<file path="src/rtl/serial_diff_comparator.sv">
`default_nettype none
// ============================================================================
// Module   : serial_diff_comparator
// Brief    : Bit-serial x/y inequality check, MSB first. Builds the XOR
//            difference mask one bit per clock. Also reports diff/equal and
//            the index of the most significant differing bit.
// Revision : 1.0 - initial release
// ============================================================================
module serial_diff_comparator #(
  parameter int WIDTH = 5,
  parameter int IDXW  = 3
) (
  input  logic             clk,
  input  logic             reset,
  input  logic             start,
  input  logic [WIDTH-1:0] x,
  input  logic [WIDTH-1:0] y,
  output logic             busy,
  output logic             done,
  output logic             diff,
  output logic             equal,
  output logic [WIDTH-1:0] mask,
  output logic [IDXW-1:0]  first_idx
);

  localparam logic [1:0] S_IDLE  = 2'd0;
  localparam logic [1:0] S_SHIFT = 2'd1;
  localparam logic [1:0] S_DONE  = 2'd2;

  localparam logic [IDXW-1:0] c_CNT_TOP = IDXW'(WIDTH - 1);

  logic [1:0]       state_q, state_d;
  logic [WIDTH-1:0] xr_q, xr_d;
  logic [WIDTH-1:0] yr_q, yr_d;
  logic [IDXW-1:0]  cnt_q, cnt_d;
  logic [WIDTH-1:0] mask_q, mask_d;
  logic             diff_q, diff_d;
  logic             equal_q, equal_d;
  logic [IDXW-1:0]  fidx_q, fidx_d;

  logic [WIDTH-1:0] w_xor;
  logic             w_bit;
  logic [WIDTH-1:0] w_bit_mask;

  // Difference bit currently under the counter, and its one-hot mask position
  always_comb begin
    w_xor      = xr_q ^ yr_q;
    w_bit      = w_xor[cnt_q];
    w_bit_mask = {{(WIDTH-1){1'b0}}, w_bit} << cnt_q;
  end

  // State register
  always_ff @(posedge clk or posedge reset) begin
    if (reset) begin
      state_q <= S_IDLE;
    end else begin
      state_q <= state_d;
    end
  end

  // Next-state logic: SHIFT runs until the counter reaches bit 0
  always_comb begin
    state_d = state_q;
    case (state_q)
      S_IDLE:  if (start) state_d = S_SHIFT;
      S_SHIFT: if (cnt_q == '0) state_d = S_DONE;
      S_DONE:  state_d = S_IDLE;
      default: state_d = S_IDLE;
    endcase
  end

  // Output decode from state
  always_comb begin
    busy = (state_q == S_SHIFT) || (state_q == S_DONE);
    done = (state_q == S_DONE);
  end

  // Datapath next values: capture on start, fold in one bit per SHIFT edge
  always_comb begin
    xr_d    = xr_q;
    yr_d    = yr_q;
    cnt_d   = cnt_q;
    mask_d  = mask_q;
    diff_d  = diff_q;
    equal_d = equal_q;
    fidx_d  = fidx_q;
    case (state_q)
      S_IDLE: begin
        if (start) begin
          xr_d    = x;
          yr_d    = y;
          cnt_d   = c_CNT_TOP;
          mask_d  = '0;
          diff_d  = 1'b0;
          equal_d = 1'b0;
          fidx_d  = '1;
        end
      end
      S_SHIFT: begin
        mask_d = mask_q | w_bit_mask;
        // Bits arrive MSB first, so the first hit is the most significant
        if (w_bit && !diff_q) begin
          fidx_d = cnt_q;
          diff_d = 1'b1;
        end
        if (cnt_q == '0) begin
          equal_d = ~(diff_q | w_bit);
        end else begin
          cnt_d = cnt_q - 1'b1;
        end
      end
      default: ;
    endcase
  end

  // Datapath registers; reset wipes any partial result
  always_ff @(posedge clk or posedge reset) begin
    if (reset) begin
      xr_q    <= '0;
      yr_q    <= '0;
      cnt_q   <= '0;
      mask_q  <= '0;
      diff_q  <= 1'b0;
      equal_q <= 1'b0;
      fidx_q  <= '1;
    end else begin
      xr_q    <= xr_d;
      yr_q    <= yr_d;
      cnt_q   <= cnt_d;
      mask_q  <= mask_d;
      diff_q  <= diff_d;
      equal_q <= equal_d;
      fidx_q  <= fidx_d;
    end
  end

  assign diff      = diff_q;
  assign equal     = equal_q;
  assign mask      = mask_q;
  assign first_idx = fidx_q;

endmodule
`default_nettype wire

</file>
<file path="config.mk">
export PLATFORM = ihp-sg13g2
export DESIGN_NAME = serial_diff_comparator
export DESIGN_NICKNAME = d
export VERILOG_FILES = /design/src/rtl/serial_diff_comparator.sv
export SDC_FILE = /design/constraint.sdc
export NUM_CORES = 1
export LEC_CHECK = 0
export BUFFER_PORTS_ARGS = -buffer_cell sg13g2_buf_2
export CAP_MARGIN = 20
export CORE_MARGIN = 24
export CORE_UTILIZATION = 39
export CTS_CLUSTER_DIAMETER = 120
export DETAILED_ROUTE_END_ITERATION = 8
export GPL_TIMING_DRIVEN = 0
export PLACE_DENSITY = 0.68
export SKIP_LAST_GASP = 1
export SLEW_MARGIN = 20
export SYNTH_ARGS = -nofsm -noshare
export SYNTH_HDL_FRONTEND = slang
export SYNTH_SLANG_ARGS = --single-unit
</file>
<file path="constraint.sdc">
create_clock -name clk -period 1.2 [get_ports clk]
set_input_delay 0.24 -clock clk [delete_from_list [all_inputs] [get_ports clk]]
set_output_delay 0.24 -clock clk [all_outputs]
set_load 0.1 [all_outputs]
</file>
==> metrics.txt, run 1 <==
share of cells above drive strength 1 0.261; height of the die 122 um; actual slew at the worst max-slew pin 242 ps; sequential element share of the synthesized area 0.571; pwr dens 1510 nW/um^2; largest net degree at the start of global routing 9; remaining antenna violation count 0; Max VDD drop 17,900 uV; Fin Setup TNS 0 ps; fin cells 153; clk buf depth 2; Via density 5.60; status complete, no violations; post-placement cell count 143; GPL Wtd Cong 0.479; clock power share 0.087; Reg power frac 0.469; CP Data Required Time 1280 ps; Fin Clk Skew 2.84 ps; I/O Buffers 24; fill cell count 303; Top Layer Used Metal4; number of nets in the final layout 165; Worst Path Max Fanout 8; Pwr Total 3.87 mW; DR WL/cell 24.7 um; distinct cell type count of the synthesized netlist 27; commonest non-fill, non-tap cell in the layout buf_2; critical path type reg -> reg; root buffer cell buf_4; 1st-iter DRT viols 63; antenna violations before repair 0; CP Capture Type register; post-synth net total 122; detailed placer's ending HPWL 2.96 mm; number of global-route vias before repair 907; Tot GR Track Use 0.0370; hold_buf cts 0; Core Area 5030 um^2; Yosys warnings 1; area growth from synthesis to layout 19.4%; final WL 3.77 mm; Slew headroom 0.903; RSZ-0062 raised after global routing false; Die ar. 14,900 um^2; DRT Metal2 WL 2.01 mm; max-fanout violation count 0; ANT cells 0; remaining routing DRC violations 0; Hold Vio Cnt, Final 0; WL Metal4 63 um; Combinational Power Share 0.443; final setup violation count 0; fin crit share 0.934; Switch Pwr 1.41 mW; multi-input logic area 824 um^2; worst skew pair latency 190 ps; FP Rows 18; Tapcells 0; Top Ports 25; Critical Path AT 1200 ps; max_cap viols 0; drt first pass iters 4; post-route minimum period 1120 ps; DR vias 857; Num CTS Buffers 5; CTS tree done; first-pass GRT wire length 5.74 mm; Int Power 2.46 mW; Cells after Synth 109; clock-pin slew on the worst setup and hold paths 50 ps; leakage power 167 nW; DR WL Metal3 1.70 mm; CP startpoint kind register; Die X 122 um; max-slew violations 0; CTS H-Tree Depth 2; commonest non-fill, non-tap cells in the layout 28 x buf_2, 24 x dfrbpq_1, 13 x mux2_1; Avg Cell Area, Syn 19.7 um^2; gr ovfl total 0; clock tree sinks 25; Net Sw Frac 0.364; Mapped Area 2140 um^2; hold crit path type in -> reg; Main synth FF type dfrbpq_1; Initial Utilization 0.426; Yosys reg bits 25; register cell area after layout 1230 um^2; maximum clock rate 892 MHz
state kept, by name, summed over array words and instances (netlist names):
register   flops
diff           1
state_q        2
cnt_q          3
xr_q           5
mask           5
equal          1
first_idx      3
yr_q           5
Yosys cell counts (2+ instances only):
library cell / instances / share of area
a21o_1: 4 / 0.024
a21oi_1: 2 / 0.0085
and2_1: 2 / 0.0085
buf_2: 2 / 0.0085
dfrbpq_1: 25 / 0.57
inv_1: 6 / 0.015
mux2_1: 13 / 0.11
nand2_1: 8 / 0.027
nand2b_1: 2 / 0.0085
nand3_1: 4 / 0.017
nor2_1: 6 / 0.020
nor2b_1: 2 / 0.0085
nor3_1: 5 / 0.021
o21ai_1: 9 / 0.038
or2_1: 3 / 0.013
xnor2_1: 4 / 0.027
xor2_1: 2 / 0.014
metrics by stage:
stage | utilization | area, um^2 | worst slack (ps) | hold slack, ps
floorplan | - | 2140 | 99.4 | 280
global placement | 0.470 | 2360 | 105 | 271
detailed placement | 0.484 | 2430 | -64.9 | 276
CTS | 0.504 | 2530 | 24.7 | 227
global route | 0.509 | 2560 | 0.130 | 218
finish | 0.509 | 2560 | 79.1 | 235
power by group through the flow:
stage / logic, mW / registers [mW] / clock network, mW
global route: 1.85 / 1.84 / 0.382
global placement: 1.62 / 1.81 / 0
CTS: 1.69 / 1.81 / 0.353
floorplan: 1.06 / 2.08 / 0
finish: 1.72 / 1.82 / 0.337
detailed placement: 1.67 / 1.83 / 0
worst max-delay path, stage by stage, from the launching register on:
cell and delay, ps:
dfrbpq_1 220, buf_4 110, buf_2 120, nor2b_1 50, a22oi_1 120, nand2_2 110
a21oi_2 100, mux2_1 170
metal layers:
metal	vias up	GRT usage
Metal5	-	0
Metal4	0	0.00193
Metal3	11	0.0596
Metal2	368	0.0901
Metal1	478	-
area by class of cell:
cell class / instances / share of cell area
multi-input cells: 73 / 0.322
inverters: 6 / 0.0128
plain buffers: 5 / 0.0248
clock buffers: 5 / 0.0283
repair buffers: 36 / 0.127
clock inverters: 3 / 0.00638
flip-flops and latches: 25 / 0.479
final timing paths:
| kind | startpoint | endpoint | slack (ps) | cells after the start |
|---|---|---|---|---|
| max | cnt_q[0]$_DFFE_PP0P_ | first_idx[0]$_DFFE_PP1P_ | 80 | 7 |
| min | x[0] | xr_q[0]$_DFFE_PP0P_ | 230 | 2 |
| max reg2reg | cnt_q[0]$_DFFE_PP0P_ | first_idx[0]$_DFFE_PP1P_ | 80 | 7 |
| min reg2reg | mask[3]$_DFFE_PP0P_ | mask[3]$_DFFE_PP0P_ | 290 | 2 |
| max in group asynchronous | reset | yr_q[3]$_DFFE_PP0P_ | 550 | 4 |
| min in group asynchronous | reset | first_idx[2]$_DFFE_PP1P_ | 510 | 4 |
what timing repair did:
action | CTS | global route
gates resized for setup | 1 | 5
pin swaps | 1 | 3
endpoints found under the setup margin | 3 | 7
setup buffers | 1 | 1
cells by family after synthesis:
group,synth area share
simple gates,0.145
mux,0.110
xor+xnor,0.0406
buf+inv,0.0448
compound gates,0.0888
flops,0.571
(Power assumes the default switching activity.)
==> run 2: changes to the inputs <==
--- a/config.mk
+++ b/config.mk
@@ -8,11 +8,12 @@
 export BUFFER_PORTS_ARGS = -buffer_cell sg13g2_buf_2
 export CAP_MARGIN = 20
 export CORE_MARGIN = 24
-export CORE_UTILIZATION = 39
+export CORE_UTILIZATION = 50
 export CTS_CLUSTER_DIAMETER = 120
 export DETAILED_ROUTE_END_ITERATION = 8
 export GPL_TIMING_DRIVEN = 0
-export PLACE_DENSITY = 0.68
+export PLACE_DENSITY = 0.82
+export RECOVER_POWER = 100
 export SKIP_LAST_GASP = 1
 export SLEW_MARGIN = 20
 export SYNTH_ARGS = -nofsm -noshare
==> run 2 against run 1 <==
Net effect: clock power down 21%; register-to-register slack worse by 40 ps; clock skew rose by 6.1 ps; sequential power about the same; utilization is 12 points higher; flip-flop and latch count unchanged; critical path type unchanged.
==> metrics.txt, run 2 (synthesis results as in run 1) <==
WL Metal4 136 um (was 63 um); clk buf depth 2 (unchanged); CTS H-Tree Depth 2 (unchanged); hold_sp y[1] (was x[0]); DR WL Metal3 1.55 mm (was 1.70 mm); Hold Vio Cnt, Final 0 (unchanged); final WL 3.96 mm (was 3.77 mm); hold depth 2 (unchanged); Top Ports 25 (unchanged); max_cap viols 0 (unchanged); CTS tree done (unchanged); Initial Utilization 0.543 (was 0.426); worst path bufs/invs 2 (unchanged); first-pass GRT wire length 6.01 mm (was 5.74 mm); Reg power frac 0.480 (was 0.469); share of cells above drive strength 1 0.203 (was 0.261); clock power share 0.071 (was 0.087); worst skew pair latency 210 ps (was 190 ps); Critical Path AT 1250 ps (was 1200 ps); Fin Clk Skew 8.97 ps (was 2.84 ps); height of the die 113 um (was 122 um); RSZ-0062 raised after global routing true (was false); drt first pass iters 3 (was 4); DR vias 895 (was 857); max-fanout violation count 0 (unchanged); Tot GR Track Use 0.0442 (was 0.0370); pwr dens 1510 nW/um^2 (about the same); CP startpoint kind register (unchanged); Fin Setup TNS 0 ps (unchanged); final setup violation count 0 (unchanged); ANT cells 0 (unchanged); Die X 113 um (was 122 um); Num CTS Buffers 5 (unchanged); crit-path max cell delay 220 ps (about the same); hold crit path type in -> reg (unchanged); remaining routing DRC violations 0 (unchanged); Die ar. 12,900 um^2 (was 14,900 um^2); DR WL/cell 25.9 um (was 24.7 um); crit path cell chain buf_8 -> buf_2 -> nor2b_2 -> a221oi_1 -> nand2_2 -> a21oi_2 -> mux2_1 (was buf_4 -> buf_2 -> nor2b_1 -> a22oi_1 -> nand2_2 -> a21oi_2 -> mux2_1); critical path type reg -> reg (unchanged); remaining antenna violation count 0 (unchanged); Tapcells 0 (unchanged); gr ovfl total 0 (unchanged); Pwr Total 3.77 mW (was 3.87 mW); Net Sw Frac 0.380 (was 0.364); Slowest-stage cell, CP dfrbpq_2 (was dfrbpq_1); actual slew at the worst max-slew pin 429 ps (was 242 ps); max-slew violations 0 (unchanged); 1st-iter DRT viols 45 (was 63); R2R setup slack 40 ps (was 80 ps); post-route minimum period 1160 ps (was 1120 ps); commonest non-fill, non-tap cells in the layout 24 x buf_2, 23 x dfrbpq_1, 20 x buf_1 (was 28 x buf_2, 24 x dfrbpq_1, 13 x mux2_1); GPL Wtd Cong 0.463 (was 0.479); commonest non-fill, non-tap cell in the layout buf_2 (unchanged); clock tree sinks 25 (unchanged); Core Area 3950 um^2 (was 5030 um^2); Reg-to-Reg End first_idx[0]$_DFFE_PP1P_ (unchanged); fin crit share 0.966 (was 0.934); clock-pin slew on the worst setup and hold paths 80 ps (was 50 ps); I/O Buffers 24 (unchanged); Int Power 2.34 mW (was 2.46 mW); CP Capture Type register (unchanged); root buffer cell buf_2 (was buf_4); Critical R2R Launch cnt_q[1]$_DFFE_PP0P_ (was cnt_q[0]$_DFFE_PP0P_); Max VDD drop 10,800 uV (was 17,900 uV); leakage power 104 nW (was 167 nW); status complete, no violations (unchanged); area growth from synthesis to layout 16.7% (was 19.4%); number of global-route vias before repair 943 (was 907); FP Rows 16 (was 18); CP Data Required Time 1300 ps (was 1280 ps); Switch Pwr 1.43 mW (was 1.41 mW); R2R depth 7 (unchanged); number of nets in the final layout 165 (unchanged); Slew headroom 0.829 (was 0.903); maximum clock rate 863 MHz (was 892 MHz); detailed placer's ending HPWL 3.11 mm (was 2.96 mm); DRT Metal2 WL 2.28 mm (was 2.01 mm); hold endpoint yr_q[1]$_DFFE_PP0P_ (was xr_q[0]$_DFFE_PP0P_); Via density 5.85 (was 5.60); Worst Path Max Fanout 8 (unchanged); largest net degree at the start of global routing 9 (unchanged); Combinational Power Share 0.449 (was 0.443); hold_buf cts 0 (unchanged); antenna violations before repair 0 (unchanged); Top delay family on crit path compound AO/OA/AOI/OAI gates (was buffers and inverters)
run 2: changes by cell type in the layout (fill, tap and decap cells not counted):
cell	previous run	this run
buf_8	2	1
buf_1	10	20
buf_4	6	1
dfrbpq_2	1	2
buf_2	28	24
dfrbpq_1	24	23
run 2: final cells by class:
| class | instances | area (um^2) |
|---|---|---|
| Clock buffer | 5 | 45.4 |
| Clock inverter | 3 | 16.3 |
| Timing Repair Buffer | 36 | 292 |
| Sequential cell | 25 | 1230 |
| Fill cell | 210 | 1450 |
| Inverter | 6 | 32.7 |
| Multi-Input combinational cell | 73 | 824 |
| Buffer | 5 | 63.5 |
run 2: repair_timing:
item | in CTS | in global routing
hold endpoints to repair | 0 | 0
resized for setup | 1 | 4
setup buffers | 2 | 0
setup endpoints to repair | 4 | 9
pin swaps | 1 | 3
run 2: metal layers:
metal / global-route usage / share of wire / up-vias
Metal1: - / - / 478
Metal4: 0.00448 / 0.034 / 0
Metal2: 0.119 / 0.58 / 397
Metal3: 0.0606 / 0.39 / 20
Metal5: 0 / 0 / -
run 2: stage by stage:
stage	setup WS [ps]	hold WS, ps	util	cells	cell area [um^2]
floorplan	99.4	280	-	109	2140
global placement	115	272	0.598	133	2360
CTS	1.25	212	0.636	153	2510
detailed placement	-75.3	279	0.617	143	2430
global route	-28.6	186	0.634	153	2500
finish	40.6	213	0.634	153	2500
run 2: power by group through the flow:
stage          clock (mW)  sequential, mW  combinational, mW
4_1_cts             0.268            1.81               1.72
3_3_place_gp            0            1.81               1.61
6_report            0.266            1.81               1.69
3_5_place_dp            0            1.83               1.68
2_1_floorplan           0            2.08               1.06
5_1_grt             0.305            1.84               1.82
run 2: worst max-delay path by stage:
stage / end / slack (ps) / from / depth (start not counted)
2_1_floorplan: busy / 100 / state_q[0]$_DFFE_PP0P_ / 1
3_3_place_gp: xr_q[3]$_DFFE_PP0P_ / 120 / reset / 2
3_5_place_dp: first_idx[0]$_DFFE_PP1P_ / -80 / cnt_q[1]$_DFFE_PP0P_ / 7
4_1_cts: first_idx[0]$_DFFE_PP1P_ / 1 / cnt_q[1]$_DFFE_PP0P_ / 7
5_1_grt: first_idx[0]$_DFFE_PP1P_ / -30 / cnt_q[1]$_DFFE_PP0P_ / 7
6_report: first_idx[0]$_DFFE_PP1P_ / 40 / cnt_q[1]$_DFFE_PP0P_ / 7
